This run uses the IHP SG13G2 PDK with a modified .lib file. The gates' delay, capacitance and power values were changed, so the results differ from those of the original IHP SG13G2. The other PDK files (.lef, .gds, wire RC) are unchanged.

[src/rtl/counter_mod_n.sv]
// Modulo-MODULUS up/down counter with clear, clamped load, combinational terminal count and registered wrap pulse.
// Optional prescaler on the count enable, compiled in with COUNTER_MOD_N_PRESCALE_EN.
module counter_mod_n #(
    parameter int WIDTH    = 4,
    parameter int MODULUS  = 7,
    parameter int PRESCALE = 1
) (
    input  logic             clk,
    input  logic             reset,
    input  logic             en,
    input  logic             up_dn,
    input  logic             clr,
    input  logic             load,
    input  logic [WIDTH-1:0] load_val,
    output logic [WIDTH-1:0] count,
    output logic             tc,
    output logic             wrap
);

    localparam logic [WIDTH-1:0] MAX = WIDTH'(MODULUS - 1);

    logic [WIDTH-1:0] count_nx;
    logic             wrap_nx;
    logic             step_ok;

`ifdef COUNTER_MOD_N_PRESCALE_EN
    localparam int PW = (PRESCALE > 1) ? $clog2(PRESCALE) : 1;

    logic [PW-1:0] pre;
    logic [PW-1:0] pre_nx;

    assign step_ok = (pre == PW'(PRESCALE - 1));

    always_comb begin
        pre_nx = pre;
        if (clr || load)
            pre_nx = '0;
        else if (en)
            pre_nx = step_ok ? '0 : pre + 1'b1;
    end

    always_ff @(posedge clk or posedge reset) begin
        if (reset)
            pre <= '0;
        else
            pre <= pre_nx;
    end
`else
    // Legal PRESCALE is >= 1, so this is constant 1 in every legal build.
    assign step_ok = (PRESCALE >= 1);
`endif

    assign tc = en & step_ok & (up_dn ? (count == MAX) : (count == '0));

    always_comb begin
        count_nx = count;
        wrap_nx  = 1'b0;
        if (clr) begin
            count_nx = '0;
        end else if (load) begin
            count_nx = (load_val > MAX) ? MAX : load_val;
        end else if (en && step_ok) begin
            if (up_dn) begin
                if (count == MAX) begin
                    count_nx = '0;
                    wrap_nx  = 1'b1;
                end else begin
                    count_nx = count + 1'b1;
                end
            end else begin
                if (count == '0) begin
                    count_nx = MAX;
                    wrap_nx  = 1'b1;
                end else begin
                    count_nx = count - 1'b1;
                end
            end
        end
    end

    always_ff @(posedge clk or posedge reset) begin
        if (reset) begin
            count <= '0;
            wrap  <= 1'b0;
        end else begin
            count <= count_nx;
            wrap  <= wrap_nx;
        end
    end

endmodule

[config.mk]
export PLATFORM = ihp-sg13g2
export DESIGN_NAME = counter_mod_n
export DESIGN_NICKNAME = d
export VERILOG_FILES = /design/src/rtl/counter_mod_n.sv
export SDC_FILE = /design/constraint.sdc
export NUM_CORES = 1
export LEC_CHECK = 0
export ABC_AREA = 1
export BUFFER_PORTS_ARGS = -buffer_cell sg13g2_buf_4
export CAP_MARGIN = 0
export CORE_AREA = 20 20 83 86
export DETAILED_ROUTE_END_ITERATION = 7
export DIE_AREA = 0 0 103 106
export LIB_FILES = /design/modified/sg13g2_stdcell_typ_1p20V_25C.lib
export PLACE_DENSITY = 0.41
export SYNTH_ARGS = -nofsm -noshare
export SYNTH_HDL_FRONTEND = slang
export SYNTH_SLANG_ARGS = --single-unit
[constraint.sdc]
create_clock -name clk -period 2.4 [get_ports clk]
set_input_delay 0.36 -clock clk [delete_from_list [all_inputs] [get_ports clk]]
set_output_delay 0.36 -clock clk [all_outputs]
set_load 0.01 [all_outputs]
[ihp-sg13g2_excerpts/config.mk]
# Excerpt of ihp-sg13g2/config.mk
# A value set with ?= is a default, which the design's own settings replace.
export DONT_USE_CELLS += \
sg13g2_lgcp_1 \
sg13g2_sighold \
sg13g2_slgcp_1 \
sg13g2_dfrbp_2
export IO_PLACER_V ?= Metal2
export IO_PLACER_H ?= Metal3
export CORE_MARGIN ?= 17.5
export PLACE_DENSITY ?= 0.65
export MIN_ROUTING_LAYER    ?= Metal2
export MAX_ROUTING_LAYER    ?= Metal5
[ihp-sg13g2_excerpts/tech.lef]
# Excerpt of ihp-sg13g2/lef/sg13g2_tech.lef
LAYER Metal2
  TYPE ROUTING ;
  DIRECTION VERTICAL ;
  PITCH 0.48 ;
  WIDTH 0.20 ;
END Metal2
LAYER Metal3
  TYPE ROUTING ;
  DIRECTION HORIZONTAL ;
  PITCH 0.42 ;
  WIDTH 0.20 ;
END Metal3
LAYER Metal4
  TYPE ROUTING ;
  DIRECTION VERTICAL ;
  PITCH 0.48 ;
  WIDTH 0.20 ;
END Metal4
LAYER Metal5
  TYPE ROUTING ;
  DIRECTION HORIZONTAL ;
  PITCH 0.42 ;
  WIDTH 0.20 ;
END Metal5
# Excerpt of ihp-sg13g2/lef/sg13g2_stdcell.lef
SITE CoreSite
  CLASS CORE ;
  SIZE 0.48 BY 3.78 ;
END CoreSite
[ihp-sg13g2_excerpts/setRC.tcl]
# Excerpt of ihp-sg13g2/setRC.tcl
# kohm/um and pF/um, for estimates until the routed wires are extracted.
set_layer_rc -layer Metal2 -resistance 2.53519E-03 -capacitance 1.69121E-04
set_layer_rc -layer Metal3 -resistance 1.54329E-03 -capacitance 1.82832E-04
set_layer_rc -layer Metal4 -resistance 6.31424E-04 -capacitance 1.66454E-04
set_layer_rc -layer Metal5 -resistance 6.84051E-04 -capacitance 8.57431E-05
set_wire_rc -signal -resistance 2.07259E-03 -capacitance 1.73072E-04
set_wire_rc -clock -resistance 2.48603E-03 -capacitance 1.44812E-04
[ihp-sg13g2_excerpts/modified/cells.lib]
/* modified .lib: these are not the original PDK's values */
/* Excerpt of the modified library that the flow read. Cells: for some kinds of gate, the type with
   the most instances after synthesis (run 1). It also covers part of the worst setup path after
   layout (run 1). Delay tables are given for some arcs of that path, cut to the rows and columns
   near its slews and loads. Further tables are examples, with their first few index points only.
   Everything else is left out. */
/* /design/modified/sg13g2_stdcell_typ_1p20V_25C.lib (modified) */
library (sg13g2_stdcell_typ_1p20V_25C) {
  delay_model : table_lookup;
  capacitive_load_unit (1,pf);
  leakage_power_unit : "1pW";
  time_unit : "1ns";
  voltage_unit : "1V";
  nom_voltage : 1.2;
  power_lut_template (POWER_7x7ds1) {
    variable_1 : input_transition_time;
    variable_2 : total_output_net_capacitance;
  }
  lu_table_template (TIMING_DELAY_7x7ds1) {
    variable_1 : input_net_transition;
    variable_2 : total_output_net_capacitance;
  }
  power_lut_template (passive_POWER_7x1ds1) {
    variable_1 : input_transition_time;
  }
  cell (sg13g2_a21oi_2) {
    area : 14.5152;
    cell_leakage_power : 364.024;
    pin (Y) {
      direction : "output";
      function : "!((A1*A2)+B1)";
      timing () {
        related_pin : "A1";
        timing_sense : negative_unate;
        timing_type : combinational;
        cell_rise (TIMING_DELAY_7x7ds1) {
          index_1 ("0.0186, 0.0966");
          index_2 ("0.001, 0.0468");
          values ( \
            "0.0597649, 0.249928", \
            "0.0942171, 0.29525" \
          );
        }
      }
    }
    pin (A1) {
      direction : "input";
      capacitance : 0.00470856;
    }
    pin (A2) {
      direction : "input";
      capacitance : 0.00492503;
    }
    pin (B1) {
      direction : "input";
      capacitance : 0.00456849;
    }
  }
  cell (sg13g2_buf_4) {
    area : 14.5152;
    pin (X) {
      direction : "output";
      function : "A";
      timing () {
        related_pin : "A";
        timing_sense : positive_unate;
        timing_type : combinational;
        cell_rise (TIMING_DELAY_7x7ds1) {
          index_1 ("0.0186, 0.0966");
          index_2 ("0.001, 0.0936");
          values ( \
            "0.11338, 0.234355", \
            "0.180099, 0.302966" \
          );
        }
      }
    }
    pin (A) {
      direction : "input";
      capacitance : 0.00329491;
    }
  }
  cell (sg13g2_dfrbpq_1) {
    area : 48.9888;
    cell_leakage_power : 740.248;
    pin (Q) {
      direction : "output";
      function : "IQ";
      timing () {
        related_pin : "CLK";
        timing_sense : non_unate;
        timing_type : rising_edge;
        cell_fall (TIMING_DELAY_7x7ds1) {
          index_1 ("0.0186, 0.0966, 0.174");
          index_2 ("0.0234, 0.039");
          values ( \
            "0.23003, 0.268104", \
            "0.271538, 0.309763", \
            "0.299318, 0.337501" \
          );
        }
      }
    }
    pin (CLK) {
      direction : "input";
      capacitance : 0.00243732;
      internal_power () {
        rise_power (passive_POWER_7x1ds1) {
          index_1 ("0.0186, 0.0966");
          values ( \
            "0.0138085, 0.0133256" \
          );
        }
      }
    }
    pin (D) {
      direction : "input";
      capacitance : 0.00124927;
    }
    pin (RESET_B) {
      direction : "input";
      capacitance : 0.00447626;
    }
    ff (IQ,IQN) {
      clear : "RESET_B'";
      clocked_on : "CLK";
      next_state : "D";
    }
  }
  cell (sg13g2_inv_1) {
    area : 5.4432;
    cell_leakage_power : 131.047;
    pin (Y) {
      direction : "output";
      function : "!(A)";
      timing () {
        related_pin : "A";
        timing_sense : negative_unate;
        timing_type : combinational;
        cell_rise (TIMING_DELAY_7x7ds1) {
          index_1 ("0.0186, 0.0966");
          index_2 ("0.001, 0.0234");
          values ( \
            "0.0302301, 0.124798", \
            "0.0585551, 0.187247" \
          );
        }
      }
    }
    pin (A) {
      direction : "input";
      capacitance : 0.00286745;
    }
  }
  cell (sg13g2_nand2_1) {
    area : 7.2576;
    cell_leakage_power : 142.18;
    pin (Y) {
      direction : "output";
      function : "!(A*B)";
      timing () {
        related_pin : "A";
        timing_sense : negative_unate;
        timing_type : combinational;
        cell_rise (TIMING_DELAY_7x7ds1) {
          index_1 ("0.0186, 0.0966, 0.174");
          index_2 ("0.001, 0.0234");
          values ( \
            "0.0270344, 0.103364", \
            "0.0520097, 0.15412", \
            "0.0644734, 0.194337" \
          );
        }
      }
      internal_power () {
        related_pin : "B";
        rise_power (POWER_7x7ds1) {
          index_1 ("0.0186, 0.0966, 0.174");
          index_2 ("0.001, 0.0234, 0.039");
          values ( \
            "0.00166879, 0.00179501, 0.0017739", \
            "0.00153828, 0.00167855, 0.001683", \
            "0.00163781, 0.0016258, 0.00165754" \
          );
        }
      }
    }
    pin (A) {
      direction : "input";
      capacitance : 0.00187585;
    }
    pin (B) {
      direction : "input";
      capacitance : 0.00193578;
    }
  }
  cell (sg13g2_nor2_1) {
    area : 7.2576;
    cell_leakage_power : 123.556;
    pin (Y) {
      direction : "output";
      function : "!(A+B)";
      timing () {
        related_pin : "B";
        timing_sense : negative_unate;
        timing_type : combinational;
        cell_rise (TIMING_DELAY_7x7ds1) {
          index_1 ("0.0966, 0.174");
          index_2 ("0.001, 0.0234");
          values ( \
            "0.0775633, 0.27024", \
            "0.0939967, 0.314477" \
          );
        }
      }
      internal_power () {
        related_pin : "B";
        rise_power (POWER_7x7ds1) {
          index_1 ("0.0186, 0.0966, 0.174");
          index_2 ("0.001, 0.0234");
          values ( \
            "0.00203968, 0.00242118", \
            "0.00196351, 0.00218989", \
            "0.00210421, 0.0021697" \
          );
        }
      }
    }
    pin (A) {
      direction : "input";
      capacitance : 0.00279743;
    }
    pin (B) {
      direction : "input";
      capacitance : 0.00268554;
    }
  }
  cell (sg13g2_xnor2_1) {
    area : 14.5152;
    cell_leakage_power : 262.935;
    pin (Y) {
      direction : "output";
      function : "!(A^B)";
      timing () {
        related_pin : "A";
        timing_sense : non_unate;
        timing_type : combinational;
        cell_rise (TIMING_DELAY_7x7ds1) {
          index_1 ("0.0186, 0.0966, 0.174");
          index_2 ("0.001, 0.0234");
          values ( \
            "0.0679951, 0.233019", \
            "0.102422, 0.273229", \
            "0.123809, 0.307959" \
          );
        }
      }
    }
    pin (A) {
      direction : "input";
      capacitance : 0.00500339;
    }
    pin (B) {
      direction : "input";
      capacitance : 0.0045286;
    }
  }
}
The following results are with the modified .lib, not the original.
* Use of the excerpt's cells after synthesis (run 1)
** Instances and area
- nand2_1 :: number 23, area 166.9 µm²
- nor2_1 :: number 10, area 72.6 µm²
- inv_1 :: number 6, area 32.7 µm²
- dfrbpq_1 :: number 5, area 244.9 µm²
- a21oi_2 :: number 1, area 14.5 µm²
- xnor2_1 :: number 1, area 14.5 µm²
- other types (10) :: number 20, area 192.3 µm²
- total :: number 66, area 738.5 µm²

* Slew, load and delay along the final worst setup path (run 1)
Loads are pin plus wire capacitance. Wire resistance can move a delay away from a plain table lookup.
** Start of the path
- Kind :: reg-to-output
- Clock arrival at the launching flip-flop :: 0.2224 ns
** Arc by arc
- dfrbpq_1 :: pins CLK -> Q, edges rise -> fall, wire delay to the input 0.0000 ns, input slew 0.0496 ns, fanout 8, load 0.0379 pF, arc delay 0.2813 ns, arrival at the output 0.5037 ns
- nor2_1 :: pins B -> Y, edges fall -> rise, wire delay to the input 0.0011 ns, input slew 0.1335 ns, fanout 3, load 0.0091 pF, arc delay 0.1598 ns, arrival at the output 0.6645 ns
- nand3b_1 :: pins B -> Y, edges rise -> fall, wire delay to the input 0.0000 ns, input slew 0.1457 ns, fanout 2, load 0.0048 pF, arc delay 0.1403 ns, arrival at the output 0.8048 ns
- nand2_1 :: pins A -> Y, edges fall -> rise, wire delay to the input 0.0000 ns, input slew 0.0930 ns, fanout 1, load 0.0032 pF, arc delay 0.0609 ns, arrival at the output 0.8658 ns
- nand2_1 :: pins A -> Y, edges rise -> fall, wire delay to the input 0.0000 ns, input slew 0.0492 ns, fanout 2, load 0.0073 pF, arc delay 0.0803 ns, arrival at the output 0.9462 ns
- inv_1 :: pins A -> Y, edges fall -> rise, wire delay to the input 0.0000 ns, input slew 0.0668 ns, fanout 1, load 0.0042 pF, arc delay 0.0641 ns, arrival at the output 1.0104 ns
- buf_4 :: pins A -> X, edges rise -> rise, wire delay to the input 0.0000 ns, input slew 0.0498 ns, fanout 1, load 0.0137 pF, arc delay 0.1566 ns, arrival at the output 1.1671 ns
** At the end point
- Data arrival time :: 1.1673 ns
- Required time :: 2.0400 ns
- Slack :: 0.8727 ns

The following results are with the modified .lib, not the original.
==> results of run 1 <==
==> layout make-up <==
class / instances / area [µm²] / area share
clock buffer: 4 / 36.3 / 0.0366
inverter: 9 / 58.1 / 0.0585
multi-input combinational: 52 / 435 / 0.439
sequential: 5 / 245 / 0.247
timing repair buffer: 15 / 218 / 0.219
==> layout by cell type (no fill, tap or decap), types with 2 or more instances in the layout <==
| cell | netlist | routed |
|---|---|---|
| nand3_1 | 4 | 4 |
| nand2b_1 | 2 | 2 |
| nand2_1 | 23 | 23 |
| nor2_1 | 10 | 10 |
| buf_2 | 0 | 4 |
| inv_2 | 2 | 2 |
| nand3b_1 | 2 | 2 |
| nor3_1 | 5 | 5 |
| dfrbpq_1 | 5 | 5 |
| buf_4 | 0 | 15 |
| inv_1 | 6 | 6 |
==> power by group <==
part           switching (mW)  internal (mW)
clock                  0.0178         0.0364
combinational          0.0198         0.0264
sequential            0.00625          0.149
total                  0.0438          0.212
==> cell families (layout without fill, tap and decap cells) <==
family,count (synthesis),count (layout)
AO/OA/AOI/OAI,2,2
XOR/XNOR,1,1
buffers and inverters,9,28
flip-flops,5,5
AND/OR/NAND/NOR,49,49
==> worst max-delay path, delay by kind of cell (launching register included) <==
kind,cells,cell delay [ns]
buffers and inverters,2,0.22
AND/OR/NAND/NOR,4,0.44
flip-flops,1,0.28
==> stage by stage <==
stage | setup WS (ns) | std cells | utilization
finish | 0.873 | 85 | 0.263
detailed placement | 0.985 | 81 | 0.253
CTS | 0.855 | 85 | 0.263
global placement | 0.991 | 81 | 0.253
floorplan | 1.29 | 66 | -
global route | 0.740 | 85 | 0.263
==> per-layer routing <==
| metal | global-route usage | up-vias | part of all wire |
|---|---|---|---|
| Metal1 | - | 246 | - |
| Metal2 | 0.0607 | 197 | 0.56 |
| Metal3 | 0.0349 | 2 | 0.44 |
| Metal4 | 0 | 0 | 0.0036 |
| Metal5 | 0 | - | 0 |
==> path summary, 6_finish.rpt <==
check                                             to                  from  slack (ns)
worst min-delay path                  wrap$_DFF_PP0_                    en        0.39
max in group asynchronous       count[0]$_DFFE_PP0P_                 reset        1.83
worst max-delay path                              tc  count[0]$_DFFE_PP0P_        0.87
min in group asynchronous       count[1]$_DFFE_PP0P_                 reset        0.54
worst min register to register  count[2]$_DFFE_PP0P_  count[2]$_DFFE_PP0P_        0.41
worst max register to register  count[3]$_DFFE_PP0P_  count[0]$_DFFE_PP0P_        1.39
==> sequential cells by signal, indices dropped and copies added, names as in the netlist <==
name	cells
count	4
wrap	1
==> metrics.yaml, run 1 <==
route.metal3.wl_um: 742
period_minus_slack_ns: 1.53
path_clk_slew_ns: 0.05
grt.overflow.total: 0
critical_path_class: "reg2out"
synth.most_common_cell: "nand2_1"
setup_violations: 0
clock.fmax_mhz: 655
syn_area_um2: 738
syn_inst: 66
worstRegToRegCells: 5
finalHoldViolCount: 0
taps: 0
synth.top_cells.by_area: "dfrbpq_1 (33%), nand2_1 (23%), nor2_1 (9.8%)"
rsz0062_at_grt: "no"
end_kind: "output port"
area_growth_syn_to_layout_pct: 34.4
ant_nets: 0
finalPower_mw: 0.256
yosys.area_share.simple: 0.538
grt_pass1_vias: 446
synth_compound_area_frac: 0.0319
drv_slew: 0
yosysSeqAreaShare: 0.332
synthesis.nets: 76
grt_first_pass_wirelength_um: 2640
core.rowCount: 16
cts_resized: 0
power_density_mw_per_mm2: 258
cp-start-kind: "register"
status: "complete, no violations"
insertion_delay_ns: 0.23
cp.required_ns: 2.04
top_level_ports: 16
vias_per_cell: 5.24
slew_headroom: 0.917
synth_top_area_frac: 0.332
h-tree-depth: 1
drv_fanout: 0
antenna_found_initial: 0
synth_ff_type: "dfrbpq_1"
wirelength_um: 1680
synthXorXnorAreaFrac: 0.0197
critPathMaxStageDelay_ns: 0.28
drtIter0Drc: 14
crit_top_cell: "nand2_1"
die_w_um: 103
cts_tree: "done"
synth_cell_types: 16
place.gp.congestion: 0.518
worstPathMaxFanout: 8
vdd.ir_drop.worst_mv: 0.812
ys_warn_count: 1
drive_gt1_frac: 0.294
numPortBuffers: 15
muxShareOfSynthArea: 0
die_area_mm2: 0.0109
wl_metal2_um: 935
core_mm2: 0.00377
cts_setup_buffers: 0
num_vias: 445
place_area_um2: 956
route.detailed.drc: 0
hold_ws_ns: 0.392
track_usage: 0.0229
initial_core_util: 0.196
antennaDiodeCount: 0
yosysTopAreaCell: "dfrbpq_1"
min_path_cells: 3
ys_ff_latch: 5
drt_first_pass_iters: 4
path_cells: "nor2_1 > nand3b_1 > nand2_1 > nand2_1 > inv_1 > buf_4"
hold_buffers: 0
num-fill-cells: 274
cts_sinks: 5
grt_max_degree: 9
drv_cap: 0
hold_path_class: "in2reg"
wl_per_cell_um: 19.8
timing.final.crit_share: 0.636
finClkSkew_ns: 0.00698
die-height_um: 106
tightest_slew_ns: 0.208
cts_root_buffer: "buf_2"
synth_comb_area_leader: "simple AND/OR/NAND/NOR gates"
fin_setup_tns_ns: 0
arrival_ns: 1.17
clockBufferDepth: 2
critical-path-slowest-cell: "dfrbpq_1"
final_area_um2: 992
avgSynthCellArea_um2: 11.2
leakage_nw: 312
synthTopCellsByCount: "nand2_1 (23), nor2_1 (10), inv_1 (6), dfrbpq_1 (5), nor3_1 (5)"
wl_metal4_um: 6
nets: 96
cts_buffers: 3
(Power assumes the default switching activity.)
==> inputs of run 2 (changes only) <==
--- a/config.mk
+++ b/config.mk
@@ -12,7 +12,7 @@
 export DETAILED_ROUTE_END_ITERATION = 7
 export DIE_AREA = 0 0 103 106
 export LIB_FILES = /design/modified/sg13g2_stdcell_typ_1p20V_25C.lib
-export PLACE_DENSITY = 0.41
+export PLACE_DENSITY = 0.42
 export SYNTH_ARGS = -nofsm -noshare
 export SYNTH_HDL_FRONTEND = slang
 export SYNTH_SLANG_ARGS = --single-unit
==> constraint.sdc (replaced) <==
create_clock -name clk -period 1.35 [get_ports clk]
set_input_delay 0.2025 -clock clk [delete_from_list [all_inputs] [get_ports clk]]
set_output_delay 0.2025 -clock clk [all_outputs]
set_load 0.01 [all_outputs]
The following results are with the modified .lib, not the original.
==> run 2 against run 1 <==
Non-clock buffer count is 8 higher. Hold slack worse by 0.14 ns. Final area is 9.7% higher. Highest routed layer unchanged. Via count is 0.45% lower.
==> metrics.yaml, run 2 (synthesized netlist as in run 1, its figures left out) <==
power_density_mw_per_mm2: 442
finClkSkew_ns: 0.0151
ant_nets: 0
arrival_ns: 1.03
nets: 104
die_w_um: 103
switching_power_mw: 0.0895
largest_reg_flops: 4
place.gp.congestion: 0.502
crit_end: "tc"
pwr-share-seq: 0.573
cts_buffers: 3
grt.overflow.total: 0
biggestRegsByFlops: "count x4, wrap x1"
metal4_usage: 0
grt_first_pass_wirelength_um: 3050
timing.final.crit_share: 0.914
setup_violations: 0
wl_per_cell_um: 20.3
vdd.ir_drop.worst_mv: 2.89
drv_cap: 0
tightest_slew_ns: 0.217
leakage_nw: 304
numPortBuffers: 15
route.detailed.drc: 0
track_usage: 0.0267
hold_path_class: "in2reg"
r2r_end: "count[3]$_DFFE_PP0P_"
worstRegToRegCells: 6
final_common_cell: "nand2_1"
hold_ws_ns: 0.251
ff2ff_setup_slack_ns: 0.26
initial_core_util: 0.196
h-tree-depth: 1
crit_start: "count[1]$_DFFE_PP0P_"
hold_buffers: 0
taps: 0
drt_first_pass_iters: 3
busiest_layer: "Metal2"
critical_path_class: "reg2out"
core.rowCount: 16
cts_sinks: 5
num-fill-cells: 269
top_level_ports: 16
area_growth_syn_to_layout_pct: 47.4
cp-start-kind: "register"
vias_per_cell: 4.76
clkPwrFrac: 0.213
slew_headroom: 0.914
grt_pass1_vias: 466
swShare: 0.186
clock.fmax_mhz: 811
die_area_mm2: 0.0109
path_clk_slew_ns: 0.07
metal2_usage: 0.0634
end_kind: "output port"
cts_root_buffer: "buf_2"
power_frac_comb: 0.214
die-height_um: 106
clockBufferDepth: 2
antennaDiodeCount: 0
grt_max_degree: 9
drv_fanout: 0
cts_tree: "done"
num_vias: 443
insertion_delay_ns: 0.24
worstPathMaxFanout: 4
utilization: 0.288
worstReg2RegStart: "count[1]$_DFFE_PP0P_"
drtIter0Drc: 20
regMostFlops: "count"
status: "complete, no violations"
cp.required_ns: 1.15
antenna_found_initial: 0
drv_slew: 0
period_minus_slack_ns: 1.23
finalHoldViolCount: 0
p_int_mw: 0.391
core_mm2: 0.00377
drive_gt1_frac: 0.387
rsz0062_at_grt: "yes"
use_metal3: 0.0458
dp_hpwl_um: 1490
wirelength_um: 1890
layout_common_cells: "nand2_1 (20), buf_4 (14), nor2_1 (8), buf_1 (8), nor3_1 (5)"
## run 2: per-layer routing
layer / up-vias / wire length (µm)
Metal5: - / 0
Metal4: 0 / 6
Metal3: 2 / 902
Metal2: 178 / 977
Metal1: 263 / -
## run 2: cell type report
class	instances	area, µm²	area share
Multi-Input combinational cell	52	454	0.417
Timing Repair Buffer	23	285	0.262
Sequential cell	5	252	0.232
Inverter	9	61.7	0.0567
Clock buffer	4	36.3	0.0333
## run 2: worst max-delay path, stage by stage (launching register included)
cell      delay [ns]
dfrbpq_2        0.25
nand2_2         0.06
inv_2           0.04
nand3_1         0.13
nand2_2         0.06
nand2_2         0.07
inv_2           0.06
buf_8           0.12
## run 2: power by group through the flow
| stage | Clock, mW | Sequential [mW] | Combinational [mW] |
|---|---|---|---|
| final | 0.102 | 0.275 | 0.103 |
| after global routing | 0.111 | 0.277 | 0.117 |
| after CTS | 0.106 | 0.276 | 0.0933 |
| after detailed placement | 0 | 0.280 | 0.0842 |
| after global placement | 0 | 0.280 | 0.0852 |
| after floorplan | 0 | 0.278 | 0.0372 |
## run 2: timing repair
item / in CTS / in global routing
pin swaps: 1 / 2
resized for setup: 4 / 8
setup buffers: 4 / 4
setup endpoints to repair: 1 / 1
## run 2: worst min-delay path by stage
stage | startpoint | to | slack (ns) | depth (start not counted)
after detailed placement | count[3]$_DFFE_PP0P_ | count[3]$_DFFE_PP0P_ | 0.39 | 2
after floorplan | en | wrap$_DFF_PP0_ | 0.32 | 2
after global placement | count[3]$_DFFE_PP0P_ | count[3]$_DFFE_PP0P_ | 0.38 | 2
final | clr | wrap$_DFF_PP0_ | 0.25 | 4
after CTS | en | wrap$_DFF_PP0_ | 0.19 | 3
after global routing | clr | wrap$_DFF_PP0_ | 0.26 | 4
## run 2: per-stage QoR
step                worst slack, ns  cells  total power [mW]  setup TNS (ns)  cell area, µm²
floorplan                     0.460     66             0.315               0             738
global placement              0.213     81             0.365               0             956
detailed placement            0.218     81             0.364               0             956
CTS                         0.00170     89             0.475               0            1030
global route                -0.0123     93             0.504         -0.0123            1090
finish                        0.117     93             0.481               0            1090
==> inputs of run 3 (changes only) <==
--- a/config.mk
+++ b/config.mk
@@ -8,11 +8,13 @@
 export ABC_AREA = 1
 export BUFFER_PORTS_ARGS = -buffer_cell sg13g2_buf_4
 export CAP_MARGIN = 0
+export CELL_PAD_IN_SITES_DETAIL_PLACEMENT = 0
+export CELL_PAD_IN_SITES_GLOBAL_PLACEMENT = 1
 export CORE_AREA = 20 20 83 86
 export DETAILED_ROUTE_END_ITERATION = 7
 export DIE_AREA = 0 0 103 106
 export LIB_FILES = /design/modified/sg13g2_stdcell_typ_1p20V_25C.lib
-export PLACE_DENSITY = 0.42
+export PLACE_DENSITY = 0.53
 export SYNTH_ARGS = -nofsm -noshare
 export SYNTH_HDL_FRONTEND = slang
 export SYNTH_SLANG_ARGS = --single-unit
The following results are with the modified .lib, not the original.
==> run 3 against run 2 <==
Count of clock-buffer cells in the layout is the same. Setup slack got worse by 0.027 ns. Fmax fell by 2.1%. Critical path type unchanged. First-iteration DRC count down 35%. Combinational power fell by 7%. Clock skew shrank 0.0030 ns. Non-clock buffer count down 4. Critical path depth shrank 1. Cell count decreased by 4.3%. Routed wire length is 6.3% lower.
==> metrics.yaml, run 3 (synthesized netlist as in run 1, its figures left out) <==
largest_reg_flops: 4
timing.final.crit_share: 0.933
top_level_ports: 16
finalPower_mw: 0.472
grt.overflow.total: 0
antenna_found_initial: 0
leakage_nw: 303
ff2ff_setup_slack_ns: 0.32
tightest_slew_ns: 0.212
arrival_ns: 1.06
taps: 0
layout_common_cells: "nand2_1 (22), buf_4 (14), nor2_1 (9)"
clock.fmax_mhz: 794
grt_max_degree: 9
top_layer_used: "Metal3"
final_common_cell: "nand2_1"
finalHoldViolCount: 0
antennaDiodeCount: 0
finClkSkew_ns: 0.0121
die-height_um: 106
wl_metal4_um: 0
drv_fanout: 0
drv_cap: 0
end_kind: "output port"
utilization: 0.276
die_area_mm2: 0.0109
hold_path_class: "in2reg"
cts_root_buffer: "buf_2"
biggestRegsByFlops: "count x4, wrap x1"
num_vias: 454
status: "complete, no violations"
power_density_mw_per_mm2: 452
route.detailed.drc: 0
num-fill-cells: 280
vias_per_cell: 5.10
h-tree-depth: 1
drv_slew: 0
wl_metal2_um: 1000
drive_gt1_frac: 0.337
place.gp.congestion: 0.507
grt_first_pass_wirelength_um: 2820
cts_sinks: 5
period_minus_slack_ns: 1.26
ant_nets: 0
vdd.ir_drop.worst_mv: 2.55
worstPathMaxFanout: 5
cts_buffers: 3
clockBufferDepth: 2
drtIter0Drc: 13
path_clk_slew_ns: 0.07
cp.required_ns: 1.15
wirelength_um: 1770
route.metal3.wl_um: 768
critical_path_class: "reg2out"
initial_core_util: 0.196
wl_per_cell_um: 19.9
regMostFlops: "count"
area_growth_syn_to_layout_pct: 41.3
grt_pass1_vias: 487
dp_hpwl_um: 1460
setup_violations: 0
drt_first_pass_iters: 2
core_mm2: 0.00377
cp-start-kind: "register"
insertion_delay_ns: 0.24
track_usage: 0.0238
nets: 100
cts_tree: "done"
core.rowCount: 16
slew_headroom: 0.915
die_w_um: 103
numPortBuffers: 15
-- run 3: cell count changes in the layout (fill, tap and decap cells not counted) --
cell      previous run  this run
inv_2                4         3
nand2_2              4         2
inv_1                4         5
dfrbpq_1             1         3
nor2_1               8         9
buf_1                8         4
dfrbpq_2             4         2
nand2_1             20        22
nor2_2               3         2
-- run 3: final timing paths --
check,depth (start not counted),end,from
setup reg to reg,7,count[2]$_DFFE_PP0P_,count[0]$_DFFE_PP0P_
hold / removal,3,wrap$_DFF_PP0_,en
min in group asynchronous,2,count[1]$_DFFE_PP0P_,reset
setup / recovery,6,tc,count[0]$_DFFE_PP0P_
max in group asynchronous,2,count[3]$_DFFE_PP0P_,reset
hold reg to reg,2,count[2]$_DFFE_PP0P_,count[2]$_DFFE_PP0P_
-- run 3: report_power, final --
group | switching (mW) | internal, mW
Combinational | 0.0415 | 0.0544
Sequential | 0.00799 | 0.267
Clock | 0.0358 | 0.0648
Total | 0.0853 | 0.386
-- run 3: per-stage QoR --
| step | TNS [ns] | instances | hold WS [ns] | area [µm²] | worst slack (ns) |
|---|---|---|---|---|---|
| after global placement | 0 | 82 | 0.376 | 963 | 0.222 |
| final | 0 | 89 | 0.199 | 1040 | 0.0901 |
| after floorplan | 0 | 66 | 0.322 | 738 | 0.460 |
| after CTS | 0 | 86 | 0.210 | 1000 | 0.00249 |
| after detailed placement | 0 | 82 | 0.376 | 963 | 0.220 |
| after global routing | -0.0164 | 89 | 0.206 | 1040 | -0.0164 |
-- run 3: per-layer routing --
metal,vias up,GRT usage
Metal1,258,-
Metal2,196,0.0621
Metal3,0,0.0369
Metal4,0,0
Metal5,-,0
-- run 3: final cells by class --
type | instances | area, µm² | area share
Inverter | 9 | 59.9 | 0.0574
Multi-Input combinational cell | 52 | 443 | 0.424
Clock buffer | 4 | 36.3 | 0.0348
Timing Repair Buffer | 19 | 256 | 0.245
Sequential cell | 5 | 249 | 0.238
-- run 3: critical path, cell delays in order (launching register included) --
cell	delay, ns
dfrbpq_1	0.25
nor2_1	0.12
nand3_1	0.13
nand2_1	0.08
nand2_2	0.07
inv_2	0.06
buf_8	0.12
-- run 3: timing repair --
action / CTS / global route
cloned: 0 / 0
hold buffers: 0 / 0
setup buffers: 0 / 3
setup endpoints to repair: 1 / 1
resized for setup: 1 / 5
